--- src/rtl/sram_access_arbiter.sv ---
// Shared 64K x 8 SRAM arbiter: round-robin between CP and Pi single-byte accesses,
// sequencing SETUP / strobe / HOLD / ACK with every output driven from a flop.
module sram_access_arbiter #(
   parameter int ACCESS_CYCLES = 2,
   parameter int ADDR_W        = 16
) (
   input  logic              CLK,
   input  logic              RESET,
   input  logic              cp_req,
   input  logic              cp_we,
   input  logic [ADDR_W-1:0] cp_addr,
   input  logic [7:0]        cp_wdata,
   output logic              cp_ack,
   output logic [7:0]        cp_rdata,
   input  logic              pi_req,
   input  logic              pi_we,
   input  logic [ADDR_W-1:0] pi_addr,
   input  logic [7:0]        pi_wdata,
   output logic              pi_ack,
   output logic [7:0]        pi_rdata,
   output logic [ADDR_W-1:0] RAM_A,
   output logic              RAM_OE_n,
   output logic              RAM_WE_n,
   output logic [7:0]        ram_dout,
   output logic              ram_doe,
   input  logic [7:0]        ram_din,
   output logic              owner,
   output logic              busy
);
   typedef enum logic [2:0] {S_IDLE, S_SETUP, S_ACCESS, S_HOLD, S_ACK} state_t;

   localparam logic [3:0] CNT_LOAD = 4'(ACCESS_CYCLES - 1);

   state_t            state_q, state_d;
   logic [3:0]        cnt_q, cnt_d;
   logic              owner_q, owner_d;
   logic              we_q, we_d;
   logic              last_owner_q, last_owner_d;
   logic              busy_q, busy_d;
   logic [ADDR_W-1:0] ram_a_q, ram_a_d;
   logic [7:0]        ram_dout_q, ram_dout_d;
   logic              ram_doe_q, ram_doe_d;
   logic              oe_n_q, oe_n_d;
   logic              we_n_q, we_n_d;
   logic              cp_ack_q, cp_ack_d;
   logic              pi_ack_q, pi_ack_d;
   logic [7:0]        cp_rdata_q, cp_rdata_d;
   logic [7:0]        pi_rdata_q, pi_rdata_d;
   logic              grant_pi;

   always_comb begin
      state_d      = state_q;
      cnt_d        = cnt_q;
      owner_d      = owner_q;
      we_d         = we_q;
      last_owner_d = last_owner_q;
      busy_d       = busy_q;
      ram_a_d      = ram_a_q;
      ram_dout_d   = ram_dout_q;
      ram_doe_d    = ram_doe_q;
      oe_n_d       = oe_n_q;
      we_n_d       = we_n_q;
      cp_ack_d     = 1'b0;
      pi_ack_d     = 1'b0;
      cp_rdata_d   = cp_rdata_q;
      pi_rdata_d   = pi_rdata_q;
      grant_pi     = 1'b0;
      unique case (state_q)
         S_IDLE: begin
            if (cp_req || pi_req) begin
               // On a tie the side that did not go last wins.
               grant_pi   = pi_req && (!cp_req || !last_owner_q);
               owner_d    = grant_pi;
               we_d       = grant_pi ? pi_we    : cp_we;
               ram_a_d    = grant_pi ? pi_addr  : cp_addr;
               ram_dout_d = grant_pi ? pi_wdata : cp_wdata;
               ram_doe_d  = we_d;
               busy_d     = 1'b1;
               state_d    = S_SETUP;
            end
         end
         S_SETUP: begin
            oe_n_d  = we_q;
            we_n_d  = !we_q;
            cnt_d   = CNT_LOAD;
            state_d = S_ACCESS;
         end
         S_ACCESS: begin
            if (cnt_q == 4'd0) begin
               oe_n_d  = 1'b1;
               we_n_d  = 1'b1;
               state_d = S_HOLD;
               // The read byte is taken on the edge that ends the strobe.
               if (!we_q) begin
                  if (owner_q) pi_rdata_d = ram_din;
                  else         cp_rdata_d = ram_din;
               end
            end else begin
               cnt_d = cnt_q - 4'd1;
            end
         end
         S_HOLD: begin
            ram_doe_d = 1'b0;
            cp_ack_d  = !owner_q;
            pi_ack_d  = owner_q;
            state_d   = S_ACK;
         end
         S_ACK: begin
            last_owner_d = owner_q;
            busy_d       = 1'b0;
            state_d      = S_IDLE;
         end
         default: state_d = S_IDLE;
      endcase
   end

   always_ff @(posedge CLK or posedge RESET) begin
      if (RESET) begin
         state_q      <= S_IDLE;
         cnt_q        <= 4'd0;
         owner_q      <= 1'b0;
         we_q         <= 1'b0;
         last_owner_q <= 1'b1;
         busy_q       <= 1'b0;
         ram_a_q      <= '0;
         ram_dout_q   <= 8'h00;
         ram_doe_q    <= 1'b0;
         oe_n_q       <= 1'b1;
         we_n_q       <= 1'b1;
         cp_ack_q     <= 1'b0;
         pi_ack_q     <= 1'b0;
         cp_rdata_q   <= 8'h00;
         pi_rdata_q   <= 8'h00;
      end else begin
         state_q      <= state_d;
         cnt_q        <= cnt_d;
         owner_q      <= owner_d;
         we_q         <= we_d;
         last_owner_q <= last_owner_d;
         busy_q       <= busy_d;
         ram_a_q      <= ram_a_d;
         ram_dout_q   <= ram_dout_d;
         ram_doe_q    <= ram_doe_d;
         oe_n_q       <= oe_n_d;
         we_n_q       <= we_n_d;
         cp_ack_q     <= cp_ack_d;
         pi_ack_q     <= pi_ack_d;
         cp_rdata_q   <= cp_rdata_d;
         pi_rdata_q   <= pi_rdata_d;
      end
   end

   assign RAM_A    = ram_a_q;
   assign RAM_OE_n = oe_n_q;
   assign RAM_WE_n = we_n_q;
   assign ram_dout = ram_dout_q;
   assign ram_doe  = ram_doe_q;
   assign cp_ack   = cp_ack_q;
   assign pi_ack   = pi_ack_q;
   assign cp_rdata = cp_rdata_q;
   assign pi_rdata = pi_rdata_q;
   assign owner    = owner_q;
   assign busy     = busy_q;

endmodule

--- config.mk ---
export PLATFORM = ihp-sg13g2
export DESIGN_NAME = sram_access_arbiter
export DESIGN_NICKNAME = d
export VERILOG_FILES = /design/src/rtl/sram_access_arbiter.sv
export SDC_FILE = /design/constraint.sdc
export NUM_CORES = 1
export LEC_CHECK = 0
export ABC_AREA = 0
export BUFFER_PORTS_ARGS = -buffer_cell sg13g2_buf_2
export CORE_MARGIN = 20
export CORE_UTILIZATION = 53
export CTS_CLUSTER_DIAMETER = 120
export CTS_CLUSTER_SIZE = 8
export DETAILED_ROUTE_END_ITERATION = 7
export PLACE_DENSITY = 0.87
export SLEW_MARGIN = 10
export SYNTH_ARGS = -nofsm -noshare
export SYNTH_HDL_FRONTEND = slang
export SYNTH_SLANG_ARGS = --single-unit
--- constraint.sdc ---
create_clock -name CLK -period 3.5 [get_ports CLK]
set_input_delay 0.7 -clock CLK [delete_from_list [all_inputs] [get_ports CLK]]
set_output_delay 0.7 -clock CLK [all_outputs]
set_load 0.005 [all_outputs]
==> results of run 1 <==
[where the power goes]
part / internal, mW / switching [mW] / total, mW
clock network: 0.0947 / 0.121 / 0.216
logic: 0.409 / 0.285 / 0.694
registers: 1.27 / 0.109 / 1.38
total: 1.78 / 0.516 / 2.29
[layer usage]
metal | routed length (um) | GRT usage [%]
Metal2 | 4350 | 16.6
Metal3 | 4510 | 12.5
Metal4 | 51 | 0
Metal5 | 0 | 0
[placed cells by master, fill, tap and decap left out]
master           instances
sg13g2_nand2b_1          5
sg13g2_a21oi_1           2
sg13g2_nand2_1           7
sg13g2_nand3_1           1
sg13g2_mux2_1           65
sg13g2_a22oi_1           2
sg13g2_nor3_2            1
sg13g2_nor3_1            4
sg13g2_inv_1            13
sg13g2_dfrbpq_1         56
sg13g2_xor2_1            1
sg13g2_nor2b_1           1
sg13g2_and2_1            2
sg13g2_nor4_2            1
sg13g2_buf_2           110
sg13g2_nor2_1            6
sg13g2_or2_2             1
sg13g2_nor4_1            1
sg13g2_buf_4             9
sg13g2_o21ai_1          13
sg13g2_buf_1            14
sg13g2_nand4_1           1
[cell families (layout without fill, tap and decap cells)]
| logic type | count (synthesis) | count (layout) | share of synthesized area, % |
|---|---|---|---|
| and+or+nand+nor | 31 | 31 | 6.28 |
| muxes | 65 | 65 | 26.2 |
| buffers and inverters | 21 | 146 | 2.90 |
| AOI/OAI and AO/OA | 17 | 17 | 3.50 |
| xor gates and xnor gates | 1 | 1 | 0.322 |
| DFF | 56 | 56 | 60.8 |
[per-stage QoR]
stage	std cells	power [mW]
after floorplan	191	1.77
after global placement	307	2.07
after detailed placement	307	2.10
after CTS	316	2.31
after global routing	316	2.41
final	316	2.29
[worst register-to-register path, stage delays in order (launching register included)]
cell and delay (ns):
sg13g2_dfrbpq_1 0.23, sg13g2_nor4_1 0.52, sg13g2_buf_1 0.31, sg13g2_buf_2 0.18, sg13g2_buf_1 0.14, sg13g2_inv_1 0.06
sg13g2_o21ai_1 0.08
[worst paths after layout]
kind	slack [ns]	endpoint	cells after the start	from
min	0.29	busy	2	busy
max	1.58	owner	8	cp_req
min reg2reg	0.29	busy	2	busy
min in group asynchronous	0.78	last_owner_q	2	RESET
max reg2reg	1.85	owner	6	state_q[2]
max in group asynchronous	2.03	cp_rdata[4]	5	RESET
[layout make-up]
| class | instances | share of cell area (%) |
|---|---|---|
| Sequential cell | 56 | 48.3 |
| Multi-Input combinational cell | 114 | 28.8 |
| Timing Repair Buffer | 124 | 19.4 |
| Inverter | 13 | 1.25 |
| Clock buffer | 9 | 2.30 |
[flip-flops by register name, indices dropped and copies added (netlist names), 3 cells and up]
signal / cells
pi_rdata: 8
RAM_A: 16
cnt_q: 4
state_q: 3
ram_dout: 8
cp_rdata: 8
==> impl_results.md, run 1 <==
* Via count of the routed design at 1,764
* Total of warnings raised by yosys at 1
* Most instantiated cells after synthesis: sg13g2_mux2_1, sg13g2_dfrbpq_1, sg13g2_inv_1, sg13g2_o21ai_1
* Max-fanout violation count at 0
* Net total in the final layout at 380
* Global router's overall resource usage at 7.16%
* Std-Cell Core Area at 7970 sq um
* Setup violators final at 0
* Net count after synthesis at 253
* Setup repair after global routing missed its margin: false
* Top cell type's share of synthesized area at 60.8%
* Std cell rows at 23
* Number of I/O port buffers at 108
* Sequential-to-total area share from yosys stat at 60.8%
* Relative slew slack at 73.3%
* Dominant cell type by area after synthesis: sg13g2_dfrbpq_1
* Starting density of the core at 56.6%
* Critical path cell sequence: buf_2 -> nor2_1 -> nor4_1 -> buf_1 -> buf_2 -> buf_1 -> inv_1 -> o21ai_1
* Final Critical Period at 1.92 ns
* Most used flip-flop cell after synthesis: sg13g2_dfrbpq_1
* Number of top-level pins at 109
* First-pass iteration count of the detailed router at 4
* Area of the mapped netlist at 4510 sq um
* Setup slack after layout at 1.58 ns
* Number of routed nets with antenna violations at 0
* Bufs on Longest Clock Path at 2
* Startpoint-to-endpoint class of the critical path: in2reg
* Antenna violations before repair at 0
* Slew of the pin with the lowest slew margin at 0.670 ns
* Leakage power summed over all cells at 183 nW
* HPWL after detailed placement at 7470 um
* Largest net degree at the start of global routing at 9
* #FFs+latches synth at 56
* Required time of the critical path at 3.61 ns
* Critical Path Source Type: input port
* Via count of the first global-routing pass at 2,007
* Sum of negative setup slack at 0 ns
* Number of pins exceeding their max-slew limit in the final report at 0
* Post-detailed-route DRC marker count at 0
* Routability Congestion at 0.556
* Clk root buf: sg13g2_buf_4
* Total power density per cell area at 404 nW/um^2
* Global route overflow at 0
* Clock latency on the worst-skew pair at 0.23 ns
* Area of the multi-input gates at 1630 sq um
* Slowest stage cell on the critical path: sg13g2_nor4_1
* Clock-pin transition on the worst setup and hold timing paths at 0.05 ns
* Final hold violation count at 0
* Nature of the critical path endpoint: register
* Buffering stage count on the worst path with inverters included at 5
* Area taken by flip-flops and latches at 2740 sq um
* Mean instance size in the synthesized netlist at 23.6 sq um
* Number of different library cells in the post-synthesis netlist at 21
* Vertical die dimension at 132 um
* Number of violations reported at the end of detailed-routing iteration 0 at 50
* Die Outline Area at 17,500 sq um
* Number of clock sinks at 56
* Final Hold Slack at 0.294 ns
* Number of standard cells after synthesis at 191
* H-Tree Depth at 3
* Share of cells above drive strength 1 at 38.6%
* Achievable frequency at 520 MHz
* Via density per instance at 5.58
* Post-CTS Setup Inserts at 0
* Cell area after placement at 5550 sq um
* Final wirelength at 8920 um
* CP Max Fanout at 8
* Ratio of final minimum period to clock period at 54.9%
* Number of hold buffers added after cts at 0
* Max stage delay on crit path at 0.46 ns
* Clock Skew at 0.00229 ns
* Worst path top cell family by delay: buffers and inverters
* Area growth, synth to finish at 26.0%
* CTS tree: built
* Top cells by area in the synthesized netlist: sg13g2_dfrbpq_1, sg13g2_mux2_1, sg13g2_o21ai_1, sg13g2_inv_1, sg13g2_buf_1
* CTS resizes at 0
* Worst hold path type: reg2reg
* Final standard cell area without fillers at 5680 sq um
* # diodes at 0
* Maximum ir drop on the vdd rail at 3.76 mV
* Most frequently used cell type in the post-synthesis netlist: sg13g2_mux2_1
* First-pass GRT wire length at 13,600 um
* Die W at 132 um
* Max Cap Viol at 0
* Number of CTS-inserted buffers at 9
* Status: finished, final reports clean
* Utilization after layout at 71.2%
* Worst endpoint data arrival time at 2.03 ns
* Tapcell Cnt at 0
* Setup slack at placement at 1.27 ns
* Fill cell count at 352
* WL per Instance at 28.2 um
(Power assumes the default switching activity.)
==> inputs of run 2 (changes only) <==
Settings changed: CORE_UTILIZATION 53 to 49, PLACE_DENSITY 0.87 to 0.81.
Clock period 3.5 ns to 1.8 ns, I/O delays scaled along.
==> run 2 against run 1 <==
Compared with the run above:
- sequential share of layout area decreased by 0.43 points
- clock-buffer cell count unchanged
- combinational power increased by 92%
- final cell count increased by 2.2%
- sequential power increased by 95%
- setup slack got worse by 1.2 ns
- clock skew increased by 0.0015 ns
- critical endpoint is now cp_rdata[3]
- largest cell class unchanged
==> impl_results.md, run 2 (synthesis results as in run 1) <==
* Status: finished, final reports clean
* Number of clock sinks at 56
* Number of flip-flops in the largest register at 16
* Setup slack after layout at 0.414 ns
* Antenna violations before repair at 0
* Most frequent standard cell in the layout excluding fill and tap cells: sg13g2_buf_2
* Via count of the routed design at 1,766
* Max stage delay on crit path at 0.36 ns
* Maximum ir drop on the vdd rail at 4.59 mV
* Number of hold buffers added after cts at 0
* Slowest stage cell on the critical path: sg13g2_nor3_2
* Bufs on Longest Clock Path at 2
* First-pass GRT wire length at 13,300 um
* Starting density of the core at 52.0%
* Combinational cell fraction of total power at 30.0%
* Startpoint-to-endpoint class of the critical path: reg2reg
* Global router's overall resource usage at 6.78%
* Post-detailed-route DRC marker count at 0
* Largest net degree at the start of global routing at 9
* Share of cells above drive strength 1 at 37.8%
* Setup slack at placement at 0.361 ns
* Setup repair after global routing missed its margin: false
* Number of violations reported at the end of detailed-routing iteration 0 at 63
* Ratio of final minimum period to clock period at 77.0%
* Final wirelength at 8920 um
* Global route overflow at 0
* Utilization after layout at 66.1%
* Clock Skew at 0.00381 ns
* Seq pwr share at 60.5%
* CP Max Fanout at 8
* Routability Congestion at 0.572
* Area growth, synth to finish at 27.1%
* Clk root buf: sg13g2_buf_4
* H-Tree Depth at 3
* Sum of negative setup slack at 0 ns
* Amount of wire on Metal3 after detailed routing at 4330 um
* Cell area after placement at 5600 sq um
* Final standard cell area without fillers at 5730 sq um
* Vertical die dimension at 136 um
* Post-CTS Setup Inserts at 0
* Most frequent cells in the layout: sg13g2_buf_2, sg13g2_mux2_1, sg13g2_dfrbpq_1
* Top routing layer in use: Metal4
* Number of CTS-inserted buffers at 9
* # diodes at 0
* Max-fanout violation count at 0
* CTS tree: built
* Setup violators final at 0
* Wire length on Metal2 at 4480 um
* CTS resizes at 0
* Achievable frequency at 721 MHz
* Final Critical Period at 1.39 ns
* Number of I/O port buffers at 108
* Clock-pin transition on the worst setup and hold timing paths at 0.05 ns
* Die W at 136 um
* Final hold violation count at 0
* Worst hold path type: reg2reg
* Tapcell Cnt at 0
* HPWL after detailed placement at 7480 um
* Clock latency on the worst-skew pair at 0.23 ns
* Via count of the first global-routing pass at 1,961
* First-pass iteration count of the detailed router at 4
* Max Cap Viol at 0
* Die Outline Area at 18,500 sq um
* Critical Path Source Type: register
* Number of pins exceeding their max-slew limit in the final report at 0
* WL per Instance at 27.6 um
* Net total in the final layout at 387
* Worst endpoint data arrival time at 1.50 ns
* Total power draw at 4.44 mW
* Leakage power summed over all cells at 226 nW
* Critical path cell sequence: nor4_2 -> nand3_1 -> nor3_2 -> mux2_1
* Total power density per cell area at 776 nW/um^2
* Std-Cell Core Area at 8670 sq um
* Clock share of power at 9.5%
* Number of top-level pins at 109
* Relative slew slack at 84.2%
* Slew of the pin with the lowest slew margin at 0.395 ns
* Nature of the critical path endpoint: register
* Sw frac at 22.2%
* Int Pwr at 3.46 mW
* Via density per instance at 5.47
* Std cell rows at 24
* Total net switching power at 0.985 mW
* Required time of the critical path at 1.92 ns
* Number of routed nets with antenna violations at 0
* DR WL Metal4 at 110 um
-- run 2: cell types whose count changed in the layout (fill, tap and decap cells not counted) --
cell | before | now
sg13g2_buf_1 | 14 | 21
-- run 2: per-layer routing --
metal,track usage [%],vias to the layer above
Metal5,0,-
Metal4,0,0
Metal3,11.5,22
Metal2,16.2,769
Metal1,-,975
-- run 2: power by group through the flow --
stage	clock network [mW]	logic [mW]	registers [mW]
3_5_place_dp	0	1.36	2.71
3_3_place_gp	0	1.33	2.71
6_report	0.423	1.33	2.69
2_1_floorplan	0	0.763	2.68
4_1_cts	0.439	1.35	2.70
5_1_grt	0.483	1.46	2.73
-- run 2: worst max-delay path: cells and delay by family, from the launching register on --
kind,cells,cell delay [ns]
simple gates,3,0.81
mux,1,0.25
flops,1,0.22
-- run 2: worst paths after layout --
path	from	end	slack, ns	depth (start not counted)
max	cnt_q[0]	cp_rdata[3]	0.41	4
min	busy	busy	0.30	2
max reg2reg	cnt_q[0]	cp_rdata[3]	0.41	4
min reg2reg	busy	busy	0.30	2
max in group asynchronous	RESET	cp_rdata[2]	0.87	4
min in group asynchronous	RESET	RAM_A[3]	0.46	2
-- run 2: metrics by stage --
stage / std cells / hold WS [ns]
6_report: 323 / 0.295
4_1_cts: 323 / 0.295
5_1_grt: 323 / 0.296
3_5_place_dp: 314 / 0.280
2_1_floorplan: 191 / 0.264
3_3_place_gp: 314 / 0.274
-- run 2: cell type report --
type	count	area (sq um)
inverters	13	70.8
fillers	398	2940
multi-input cells	114	1630
repair buffers	131	1150
clock buffers	9	131
flip-flops and latches	56	2740
